==> config.mk <==
export PLATFORM = ihp-sg13g2
export DESIGN_NAME = acc60_stream_accumulator
export DESIGN_NICKNAME = d
export VERILOG_FILES = /design/src/rtl/acc60_stream_accumulator_pkg.sv /design/src/rtl/customAdder60_11.sv /design/src/rtl/acc60_stream_accumulator.sv
export SDC_FILE = /design/constraint.sdc
export NUM_CORES = 1
export LEC_CHECK = 0
export CAP_MARGIN = 0
export CORE_MARGIN = 20
export CORE_UTILIZATION = 38
export DETAILED_ROUTE_END_ITERATION = 8
export DONT_BUFFER_PORTS = 1
export HOLD_SLACK_MARGIN = 0.15
export PLACE_DENSITY = 0.63
export SLEW_MARGIN = 0
export SYNTH_ARGS = -nofsm -noshare
export SYNTH_HDL_FRONTEND = slang
export SYNTH_SLANG_ARGS = --single-unit
==> constraint.sdc <==
create_clock -name clk -period 5.95 [get_ports clk]
set_input_delay 0.2975 -clock clk [delete_from_list [all_inputs] [get_ports clk]]
set_output_delay 0.2975 -clock clk [all_outputs]
set_load 0.01 [all_outputs]
==> src/rtl/acc60_stream_accumulator_pkg.sv <==
// Shared widths and state encodings for the 60-bit stream accumulator slice.
package acc60_stream_accumulator_pkg;

  localparam int ACC_W = 60;
  localparam int ADD_W = 49;
  localparam int SUM_W = 61;
  localparam int CNT_W = 16;

  localparam logic [1:0] S_IDLE  = 2'd0;
  localparam logic [1:0] S_ACCUM = 2'd1;
  localparam logic [1:0] S_DONE  = 2'd2;

endpackage

==> src/rtl/customAdder60_11.sv <==
// Combinational 60+49-bit unsigned adder stage; B is zero-extended and the carry lands in Sum[60].
module customAdder60_11 (
  input  logic [59:0] A,
  input  logic [48:0] B,
  output logic [60:0] Sum
);

  assign Sum = {1'b0, A} + {12'b0, B};

endmodule

==> src/rtl/acc60_stream_accumulator.sv <==
// Handshaked multi-term reduction unit wrapped around customAdder60_11.
module acc60_stream_accumulator
  import acc60_stream_accumulator_pkg::*;
(
  input  logic             clk,
  input  logic             rst_n,
  input  logic             start,
  input  logic [ACC_W-1:0] init_acc,
  input  logic [CNT_W-1:0] num_terms,
  input  logic             in_valid,
  output logic             in_ready,
  input  logic [ADD_W-1:0] in_data,
  output logic             out_valid,
  input  logic             out_ready,
  output logic [ACC_W-1:0] out_acc,
  output logic             out_ovf,
  output logic             busy
);

  logic [1:0]       state_q, state_d;
  logic [ACC_W-1:0] acc_q, acc_d;
  logic [CNT_W-1:0] rem_q, rem_d;
  logic             ovf_q, ovf_d;
  logic [SUM_W-1:0] sum;

  customAdder60_11 u_adder (
    .A   (acc_q),
    .B   (in_data),
    .Sum (sum)
  );

  always_comb begin
    state_d = state_q;
    acc_d   = acc_q;
    rem_d   = rem_q;
    ovf_d   = ovf_q;
    case (state_q)
      S_IDLE: begin
        if (start) begin
          acc_d   = init_acc;
          ovf_d   = 1'b0;
          rem_d   = num_terms;
          state_d = (num_terms == '0) ? S_DONE : S_ACCUM;
        end
      end
      S_ACCUM: begin
        // in_ready is high throughout ACCUM, so in_valid alone marks an accepted beat
        if (in_valid) begin
          acc_d = sum[ACC_W-1:0];
          ovf_d = ovf_q | sum[SUM_W-1];
          rem_d = rem_q - CNT_W'(1);
          if (rem_q == CNT_W'(1)) state_d = S_DONE;
        end
      end
      S_DONE: begin
        if (out_ready) state_d = S_IDLE;
      end
      default: state_d = S_IDLE;
    endcase
  end

  always_ff @(posedge clk or negedge rst_n) begin
    if (!rst_n) begin
      state_q <= S_IDLE;
      acc_q   <= '0;
      rem_q   <= '0;
      ovf_q   <= 1'b0;
    end else begin
      state_q <= state_d;
      acc_q   <= acc_d;
      rem_q   <= rem_d;
      ovf_q   <= ovf_d;
    end
  end

  assign in_ready  = (state_q == S_ACCUM);
  assign out_valid = (state_q == S_DONE);
  assign busy      = (state_q != S_IDLE);
  assign out_acc   = acc_q;
  assign out_ovf   = ovf_q;

endmodule

==> results of run 1 <==
## power by group
part	switching, mW	internal [mW]	total [mW]
Sequential	0.260	1.07	1.33
Clock	0.194	0.403	0.598
Combinational	0.946	0.610	1.56
## cell families after synthesis
| logic type | after synthesis | share of synthesized area (%) |
|---|---|---|
| XOR/XNOR | 77 | 8.06 |
| AND/OR/NAND/NOR | 431 | 27.7 |
| multiplexers | 6 | 0.929 |
| buffers and inverters | 196 | 10.5 |
| AO/OA/AOI/OAI | 337 | 24.9 |
| flip-flops | 79 | 27.9 |
## stage by stage
stage | power (mW) | hold slack, ns | instances | util, %
after detailed placement | 2.85 | 0.292 | 1075 | 37.8
after global placement | 2.83 | 0.283 | 1075 | 37.8
after global routing | 3.74 | 0.151 | 1150 | 42.5
after CTS | 3.49 | 0.151 | 1150 | 42.5
after floorplan | 2.49 | 0.270 | 1126 | -
final | 3.48 | 0.129 | 1150 | 42.5
## worst min-delay path by stage
stage | start | end | depth (start not counted)
after floorplan | rem_q[5] | rem_q[5] | 2
after global placement | rem_q[5] | rem_q[5] | 2
after detailed placement | rem_q[5] | rem_q[5] | 2
after CTS | rst_n | out_acc[3] | 0
after global routing | init_acc[30] | out_acc[30] | 2
final | rst_n | out_acc[11] | 0
## registers in the layout, summed over array words and instances, names as in the netlist
name     flops
out_acc     60
out_ovf      1
rem_q       16
state_q      2
## routing by layer
| layer | vias to the layer above | wire [um] | share of wire [%] | global-route usage (%) |
|---|---|---|---|---|
| Metal1 | 3990 | - | - | - |
| Metal2 | 3805 | 18900 | 50 | 22.4 |
| Metal3 | 241 | 17700 | 46 | 15.2 |
| Metal4 | 9 | 1430 | 3.8 | 0.292 |
| Metal5 | - | 64 | 0.17 | 0 |
## worst reg2reg max path, delay by kind of cell (launching register included)
kind	cells	stage delay, ns
AO/OA/AOI/OAI	8	2.10
AND/OR/NAND/NOR	4	0.43
flip-flops	1	0.23
## layout by cell type, fill, tap and decap left out, drive strengths merged
cell type | netlist | final
a22oi | 32 | 32
nor3 | 32 | 32
nor2b | 15 | 15
and2 | 26 | 26
a221oi | 41 | 41
a21oi | 84 | 84
dlygate4sd3 | 0 | 57
mux4 | 1 | 1
o21ai | 152 | 152
nand2b | 22 | 22
nand3 | 54 | 54
xor2 | 26 | 26
inv | 75 | 76
nor2 | 109 | 109
dfrbpq | 79 | 79
nand4 | 13 | 13
nor4 | 21 | 21
or4 | 1 | 1
and3 | 15 | 15
mux2 | 5 | 5
or2 | 26 | 26
and4 | 7 | 7
or3 | 8 | 8
nand2 | 74 | 74
buf | 121 | 87
xnor2 | 51 | 51
nand3b | 8 | 8
a21o | 28 | 28
## final cells by class
cell class	instances	area, um^2	share of cell area, %
flip-flops and latches	79	3870	25.8
multi-input cells	851	8540	56.9
inverters	75	408	2.72
repair buffers	127	1440	9.59
clock buffers	17	749	4.99
clock inverters	1	5.44	0.0363
## what timing repair did
action,in CTS,in global routing
setup endpoints to repair,0,0
endpoints found under the hold margin,53,0
setup buffers,0,0
hold buffers,57,0
==> summary.md, run 1 <==
| Metric | Value |
|---|---|
| Initial antenna violation count | 0 |
| CP Depth | 12 |
| Worst-skew pair later-pin latency | around 0.30 ns |
| Worst EP arrival | 3.06 ns |
| Die ar. | 53400 um^2 |
| Largest net degree at the start of global routing | 77 |
| Violated checks | fanout limit |
| Pwr per Cell Area | between 200 and 250 nW/um^2 |
| DPL Wire Length | 29100 um |
| Top post-synthesis cells by count | o21ai_1, nor2_1, a21oi_1, dfrbpq_1, buf_1 |
| Syn_area_per_cell | about 12 um^2 |
| Die span in x | approximately 230 um |
| Total gr overflow | 0 |
| Crit-path slowest cell | a221oi_1 |
| Crit share post-route | 48.4% |
| Crit path capture | out_acc[59] |
| Net count after synthesis | 1256 |
| Sequential fraction of the synthesis area | 27.9% |
| Tapcell Cnt | 0 |
| VDD IR max | 16.8 mV |
| Setup-failing EPs final | 0 |
| PortBufs | 0 |
| Clock skew | 0.00350 ns |
| Max Buffers Root-to-Sink | 2 |
| Worst Path Buf+Inv | 0 |
| Setup TNS | 0 ns |
| Routed via count | about 8000 |
| Fin. max-slew vios | 0 |
| R2R Path Start | out_acc[1] |
| Critical path endpoint category | register |
| RePlAce Congestion | roughly 0.55 |
| Yosys top cell by area | dfrbpq_1 |
| Clock transition at the registers of the reported paths | 0.03 ns |
| First-pass GRT wire length | 56900 um |
| Resized cells post-CTS | 0 |
| Post-Place Cell Area | around 13000 um^2 |
| Flop2flop setup slack | 3.07 ns |
| Synth Cell Area | 13900 um^2 |
| Final antenna-violating net count | 0 |
| Most used DFF post-synth | dfrbpq_1 |
| Hold Crit Class | primary input to async pin |
| Num CTS Buffers | 17 |
| Most used cell, CP | a221oi_1 |
| Main area contributors after synthesis | dfrbpq_1, o21ai_1, nor2_1 |
| H-tree depth | 4 |
| Iter 0 DRT Violations | between 500 and 600 |
| Router iterations before antenna repair | 4 |
| Vias per inst | roughly 7 |
| Final hold vios | 0 |
| Status | finished, violations left |
| ANT cells | 0 |
| Post-Synthesis Cells | 1126 |
| CP Cell Sequence | a21o_2 -> a21o_2 -> o21ai_1 -> a221oi_1 -> a221oi_1 -> a221oi_1 -> o21ai_1 -> a21oi_2 -> and3_1 -> nand3_1 -> or3_1 -> nand3_1 |
| IO Count | 194 |
| DRC Markers | 0 |
| Worst Path Required | 6.13 ns |
| Rows | 49 |
| # fillers | 2230 |
| Unrepaired setup endpoints after global routing | false |
| Max-fanout violation count | 1 |
| Yosys cell types | 34 |
| Share of the synthesized area in the top cell type | 27.9% |
| Initial Util | 39.3% |
| Number of global-route vias before repair | 7650 |
| Drt total wl | 38100 um |
| CTS tree | done |
| Worst Setup SP | out_acc[1] |
| Slew headroom | roughly 73% |
| YS warnings | 1 |
| Min Tclk post-route | between 2 and 3 ns |
| Reg-to-Reg End | out_acc[59] |
| Root Buffer | buf_8 |
| Placement Setup Slack | 2.95 ns |
| Standby leakage power | 1340 nW |
| Share of cells above drive strength 1 | 2.17% |
| CP Class | register to register |
| Most common cell in the netlist | o21ai_1 |
| Post-route cell area | ~15000 um^2 |
| Clk sinks | 79 |
| WL/cell | 33.1 um |
| Crit-path max FO | 6 |
| Final WS setup | between 3 and 4 ns |
| Layout net count | roughly 1300 |
| Synth Register Bits | 79 |
| Layout area overhead | 8.23% |
| Worst-Margin Slew | 0.689 ns |
| Die Height | 231 um |
| CP delay by family, top | compound AO/OA/AOI/OAI gates |
| Max Cap Violations | 0 |
| FMAX | 347 MHz |
| GRT Util Overall | 9.29% |
| Startpoint Class | register |
| R2R cell count | 12 |
| Slowest stage delay, CP | a little over 0.6 ns |
| Core Region | 35300 um^2 |
Power figures use the tool's default switching activity.
==> inputs of run 2 (changes only) <==
==> constraint.sdc (replaced) <==
create_clock -name clk -period 3 [get_ports clk]
set_input_delay 0.15 -clock clk [delete_from_list [all_inputs] [get_ports clk]]
set_output_delay 0.15 -clock clk [all_outputs]
set_load 0.01 [all_outputs]
==> summary.md, run 2 (synthesis gave the netlist of run 1 again) <==
| Metric | Value |
|---|---|
| Worst EP arrival | 3.04 ns |
| Standby leakage power | roughly 1300 nW |
| VDD IR max | 5.87 mV |
| Root Buffer | buf_8 |
| Die Height | 231 um |
| Worst-Margin Slew | 0.356 ns |
| Seq pwr share | 34.4% |
| IO Count | around 190 |
| Internal cell power | 4.78 mW |
| ANT cells | 0 |
| Gr busiest metal | Metal2 |
| Initial antenna violation count | 0 |
| Switching pwr | 2.93 mW |
| H-tree depth | 4 |
| Max-fanout violation count | 1 |
| Slowest stage delay, CP | 0.40 ns |
| Num CTS Buffers | 17 |
| GRT Util Overall | 9.77% |
| WL/cell | approximately 32 um |
| Die ar. | 53400 um^2 |
| Crit share post-route | 94.9% |
| FMAX | 351 MHz |
| Power after layout | 7.71 mW |
| Routed via count | 8524 |
| RePlAce Congestion | 0.551 |
| Iter 0 DRT Violations | 515 |
| Number of global-route vias before repair | 8270 |
| Max Cap Violations | 0 |
| Pwr per Cell Area | 463 nW/um^2 |
| Placed insts | ~1100 |
| Non-filler cells, final | 1265 |
| Max Buffers Root-to-Sink | 2 |
| Worst Path Required | 3.19 ns |
| Final Util | ~47% |
| Crit-path slowest cell | dlygate4sd3_1 |
| Hold Crit Class | primary input to register |
| Metal3 global-route usage | 15.4% |
| Tapcell Cnt | 0 |
| Commonest non-fill, non-tap cell in the layout | o21ai_1 |
| # fillers | 2150 |
| CP delay by family, top | simple AND/OR/NAND/NOR gates |
| Switching share of power | 38.0% |
| Drt total wl | 40600 um |
| Total gr overflow | 0 |
| Final antenna-violating net count | 0 |
| Metal4 Use GR | 0.106% |
| Clock transition at the registers of the reported paths | roughly 0.03 ns |
| Startpoint Class | register |
| Layout net count | 1396 |
| CTS tree | done |
| Clock skew | 0.0195 ns |
| PortBufs | 0 |
| Rows | 49 |
| Die span in x | 231 um |
| Register area | slightly below 4000 um^2 |
| Crit-path max FO | 8 |
| Vias per inst | 6.74 |
| Most used cell, CP | nor3_1 |
| Slew headroom | 85.8% |
| Setup-failing EPs final | 0 |
| Max reg flops | 60 |
| Status | finished, violations left |
| Clk sinks | 79 |
| Fin. max-slew vios | 0 |
| Initial Util | approximately two fifths |
| Min Tclk post-route | 2.85 ns |
| Commonest cells after routing, fill and taps aside | o21ai_1, dlygate4sd3_1, nor2_1, buf_1, a21oi_1 |
| Violated checks | fanout limit |
| Power share of the clock group | 15.4% |
| Largest net degree at the start of global routing | 80 |
| First-pass GRT wire length | roughly 60000 um |
| Post-Place Cell Area | 13400 um^2 |
| Critical path endpoint category | register |
| Worst-skew pair later-pin latency | just over 0.3 ns |
| Share of cells above drive strength 1 | 2.45% |
| CP Class | register to register |
| Router iterations before antenna repair | 4 |
| Combinational share of power | between 50% and 60% |
| Post-route cell area | between 15000 and 20000 um^2 |
| CP Cell Sequence | buf_1 -> nand4_1 -> nand4_1 -> nor3_1 -> nor3_1 -> nor4_2 -> a221oi_1 -> nor3_1 -> a21oi_1 -> nor2b_1 -> or3_1 -> a21oi_1 -> nor4_1 -> dlygate4sd3_1 |
| DPL Wire Length | between 20000 and 30000 um |
| Worst Path Buf+Inv | 2 |
| Final hold vios | 0 |
| Layout area overhead | 20.2% |
| DRC Markers | 0 |
| GRT Metal2 Usage | 24.6% |
| Multi-input gate area | 8560 um^2 |
| Core Region | approximately 35000 um^2 |
[run 2: power by group through the flow]
| stage | Sequential, mW | Combinational, mW | Clock (mW) |
|---|---|---|---|
| after global routing | 2.72 | 4.28 | 1.25 |
| after detailed placement | 2.66 | 3.02 | 0 |
| after CTS | 2.66 | 3.76 | 1.20 |
| after global placement | 2.65 | 2.99 | 0 |
| final | 2.65 | 3.87 | 1.19 |
| after floorplan | 2.38 | 2.56 | 0 |
[run 2: layout make-up]
| type | count | share of cell area, % |
|---|---|---|
| inverter | 75 | 2.45 |
| multi-input combinational | 851 | 51.3 |
| sequential | 79 | 23.2 |
| clock inverter | 1 | 0.0327 |
| timing repair buffer | 242 | 18.5 |
| clock buffer | 17 | 4.50 |
[run 2: what timing repair did]
action | in CTS | in global routing
hold endpoints to repair | 157 | 0
setup buffers | 0 | 8
resized for setup | 0 | 3
hold buffers | 145 | 0
endpoints found under the setup margin | 0 | 16
[run 2: layer usage]
metal | routed length (um) | part of all wire (%) | vias up
Metal1 | - | - | 4236
Metal2 | 20500 | 50 | 4001
Metal3 | 18200 | 45 | 282
Metal4 | 1890 | 4.7 | 5
Metal5 | 25 | 0.062 | -
[run 2: worst paths after layout]
path                              from  cells past startpoint          end  slack (ns)
max                        out_acc[18]                     14  out_acc[45]        0.15
min                           in_valid                      3  out_acc[33]        0.16
max reg2reg                out_acc[18]                     14  out_acc[45]        0.15
min reg2reg                   rem_q[5]                      2     rem_q[5]        0.30
max in group asynchronous        rst_n                      5  out_acc[32]        1.50
min in group asynchronous        rst_n                      3     rem_q[5]        0.71
[run 2: worst register-to-register path: stages (launching register included)]
cell	delay [ns]
dfrbpq_1	0.24
buf_1	0.17
nand4_1	0.08
nand4_1	0.14
nor3_1	0.27
nor3_1	0.12
nor4_2	0.30
a221oi_1	0.17
nor3_1	0.26
a21oi_1	0.16
nor2b_1	0.11
or3_1	0.11
a21oi_1	0.07
nor4_1	0.15
dlygate4sd3_1	0.40
[run 2: through the flow]
stage	hold WS (ns)	setup slack (ns)	setup TNS (ns)
global placement	0.260	0.291	0
floorplan	0.247	0.899	0
CTS	0.160	0.0196	0
global route	0.182	-0.0122	-0.0122
detailed placement	0.264	0.291	0
finish	0.162	0.154	0
==> inputs of run 3 (changes only) <==
--- a/config.mk
+++ b/config.mk
@@ -11,7 +11,7 @@
 export DETAILED_ROUTE_END_ITERATION = 8
 export DONT_BUFFER_PORTS = 1
 export HOLD_SLACK_MARGIN = 0.15
-export PLACE_DENSITY = 0.63
+export PLACE_DENSITY = 0.65
 export SLEW_MARGIN = 0
 export SYNTH_ARGS = -nofsm -noshare
 export SYNTH_HDL_FRONTEND = slang
==> constraint.sdc (replaced) <==
create_clock -name clk -period 2.4 [get_ports clk]
set_input_delay 0.12 -clock clk [delete_from_list [all_inputs] [get_ports clk]]
set_output_delay 0.12 -clock clk [all_outputs]
set_load 0.01 [all_outputs]
==> summary.md, run 3 (synthesis gave the netlist of run 1 again) <==
| Metric | Value |
|---|---|
| Setup TNS | 0 ns |
| Routed length on Metal4 | 2000 um |
| Violated checks | fanout limit |
| Final Util | 48.0% |
| Share of cells above drive strength 1 | 4.13% |
| Rows | approximately 50 |
| Max-fanout violation count | 3 |
| R2R cell count | 15 |
| Power after layout | slightly above 9 mW |
| CP Class | register to register |
| CTS tree | done |
| Root Buffer | buf_8 |
| Tapcell Cnt | 0 |
| Min-delay src | in_valid |
| Metal3 routed WL | ~18000 um |
| Status | finished, violations left |
| WL/cell | between 30 and 40 um |
| GRT Util Overall | 9.89% |
| Drt total wl | 40700 um |
| Layout area overhead | 22.2% |
| Startpoint Class | register |
| Worst Path Required | about 2.6 ns |
| Crit-path max FO | 5 |
| Total gr overflow | 0 |
| Worst-Margin Slew | 0.369 ns |
| H-tree depth | 4 |
| Num CTS Buffers | 17 |
| Slew headroom | 85.3% |
| Top layer used by detailed routing | Metal5 |
| DRC Markers | 0 |
| Post-Place Cell Area | about 14000 um^2 |
| # fillers | 2113 |
| Final WS setup | roughly 0.097 ns |
| Setup-failing EPs final | 0 |
| Final antenna-violating net count | 0 |
| Clock transition at the registers of the reported paths | 0.03 ns |
| Die Height | ~230 um |
| Max Buffers Root-to-Sink | 2 |
| Post-route cell area | ~17000 um^2 |
| WL Metal2 | 20700 um |
| Largest net degree at the start of global routing | 80 |
| Non-filler cells, final | 1283 |
| Placement Setup Slack | -0.173 ns |
| First-pass GRT wire length | 61100 um |
| Final hold vios | 0 |
| R2R Path Start | out_acc[0] |
| Vias per inst | approximately 6.7 |
| Hold Path End | out_acc[2] |
| Clock skew | 0.00610 ns |
| Reg-to-Reg End | out_acc[58] |
| ANT cells | 0 |
| RePlAce Congestion | 0.557 |
| Standby leakage power | 1260 nW |
| Placed insts | 1106 |
| Clk sinks | a little under 80 |
| Worst EP arrival | 2.48 ns |
| Critical path endpoint category | register |
| Die span in x | roughly 230 um |
| Commonest non-fill, non-tap cell in the layout | o21ai_1 |
| Unrepaired setup endpoints after global routing | true |
| Iter 0 DRT Violations | 602 |
| DPL Wire Length | 29700 um |
| IO Count | 194 |
| FMAX | 434 MHz |
| Hold Crit Class | primary input to register |
| Crit share post-route | 95.9% |
| Number of global-route vias before repair | around 8400 |
| Min Tclk post-route | 2.30 ns |
| Initial Util | 39.3% |
| Worst-skew pair later-pin latency | 0.30 ns |
| Die ar. | around 53000 um^2 |
| Pwr per Cell Area | 548 nW/um^2 |
| Layout net count | 1414 |
| PortBufs | 0 |
| Fin. max-slew vios | 0 |
| Hold Path Stages | 4 |
| Max Cap Violations | 0 |
| Flop2flop setup slack | 0.1 ns |
| Routed via count | between 8000 and 9000 |
| Router iterations before antenna repair | 5 |
| VDD IR max | 7.70 mV |
| Final hold slack | approximately 0.14 ns |
| Commonest cells after routing, fill and taps aside | o21ai_1, dlygate4sd3_1, nor2_1, buf_1, a21oi_1 |
| Core Region | between 30000 and 40000 um^2 |
| Initial antenna violation count | 0 |
| Max reg flops | 60 |
## run 3: cell types whose count changed in the layout (fill, tap and decap cells not counted), sizes merged
cell	previous run	this run
buf	114	134
dlygate4sd3	145	143
## run 3: worst max-delay path: stages (launching register included)
cell	delay, ns
dfrbpq_2	0.22
a21o_2	0.13
a21o_2	0.12
o21ai_1	0.11
a221oi_1	0.18
buf_2	0.12
a221oi_1	0.07
buf_2	0.14
a221oi_1	0.26
o21ai_1	0.17
a21oi_2	0.11
and3_1	0.16
nand3_1	0.12
buf_2	0.12
o21ai_1	0.09
a21oi_1	0.07
## run 3: metal layers
layer   up-vias  track usage, %
Metal2     4012            24.8
Metal3      343            15.7
Metal5        -               0
Metal4        5           0.138
Metal1     4255               -
## run 3: how the worst max path moves through the flow
stage,depth (start not counted),startpoint,slack (ns),end
finish,15,out_acc[0],0.1,out_acc[58]
global route,15,out_acc[0],-0.07,out_acc[59]
CTS,13,out_acc[0],0.03,out_acc[18]
detailed placement,13,out_acc[0],-0.17,out_acc[58]
global placement,13,out_acc[0],-0.08,out_acc[58]
floorplan,14,out_acc[0],0.30,out_ovf
## run 3: area by class of cell
type                    count  area [um^2]  share of cell area [%]
repair buffers            260         3310                    19.6
clock buffers              17          749                    4.42
inverters                  75          408                    2.41
flip-flops and latches     79         3890                    22.9
clock inverters             1         5.44                  0.0321
multi-input cells         851         8580                    50.6
## run 3: power by group
part           switching, mW  total, mW  internal (mW)
combinational           2.56       4.55           1.99
clock                  0.485       1.49          0.999
sequential             0.577       3.24           2.67
## run 3: repair_timing
item	CTS	global route
pin swaps	1	9
setup buffers	2	10
setup endpoints to repair	20	26
hold endpoints to repair	157	36
hold buffers	140	7
gates resized for setup	0	20
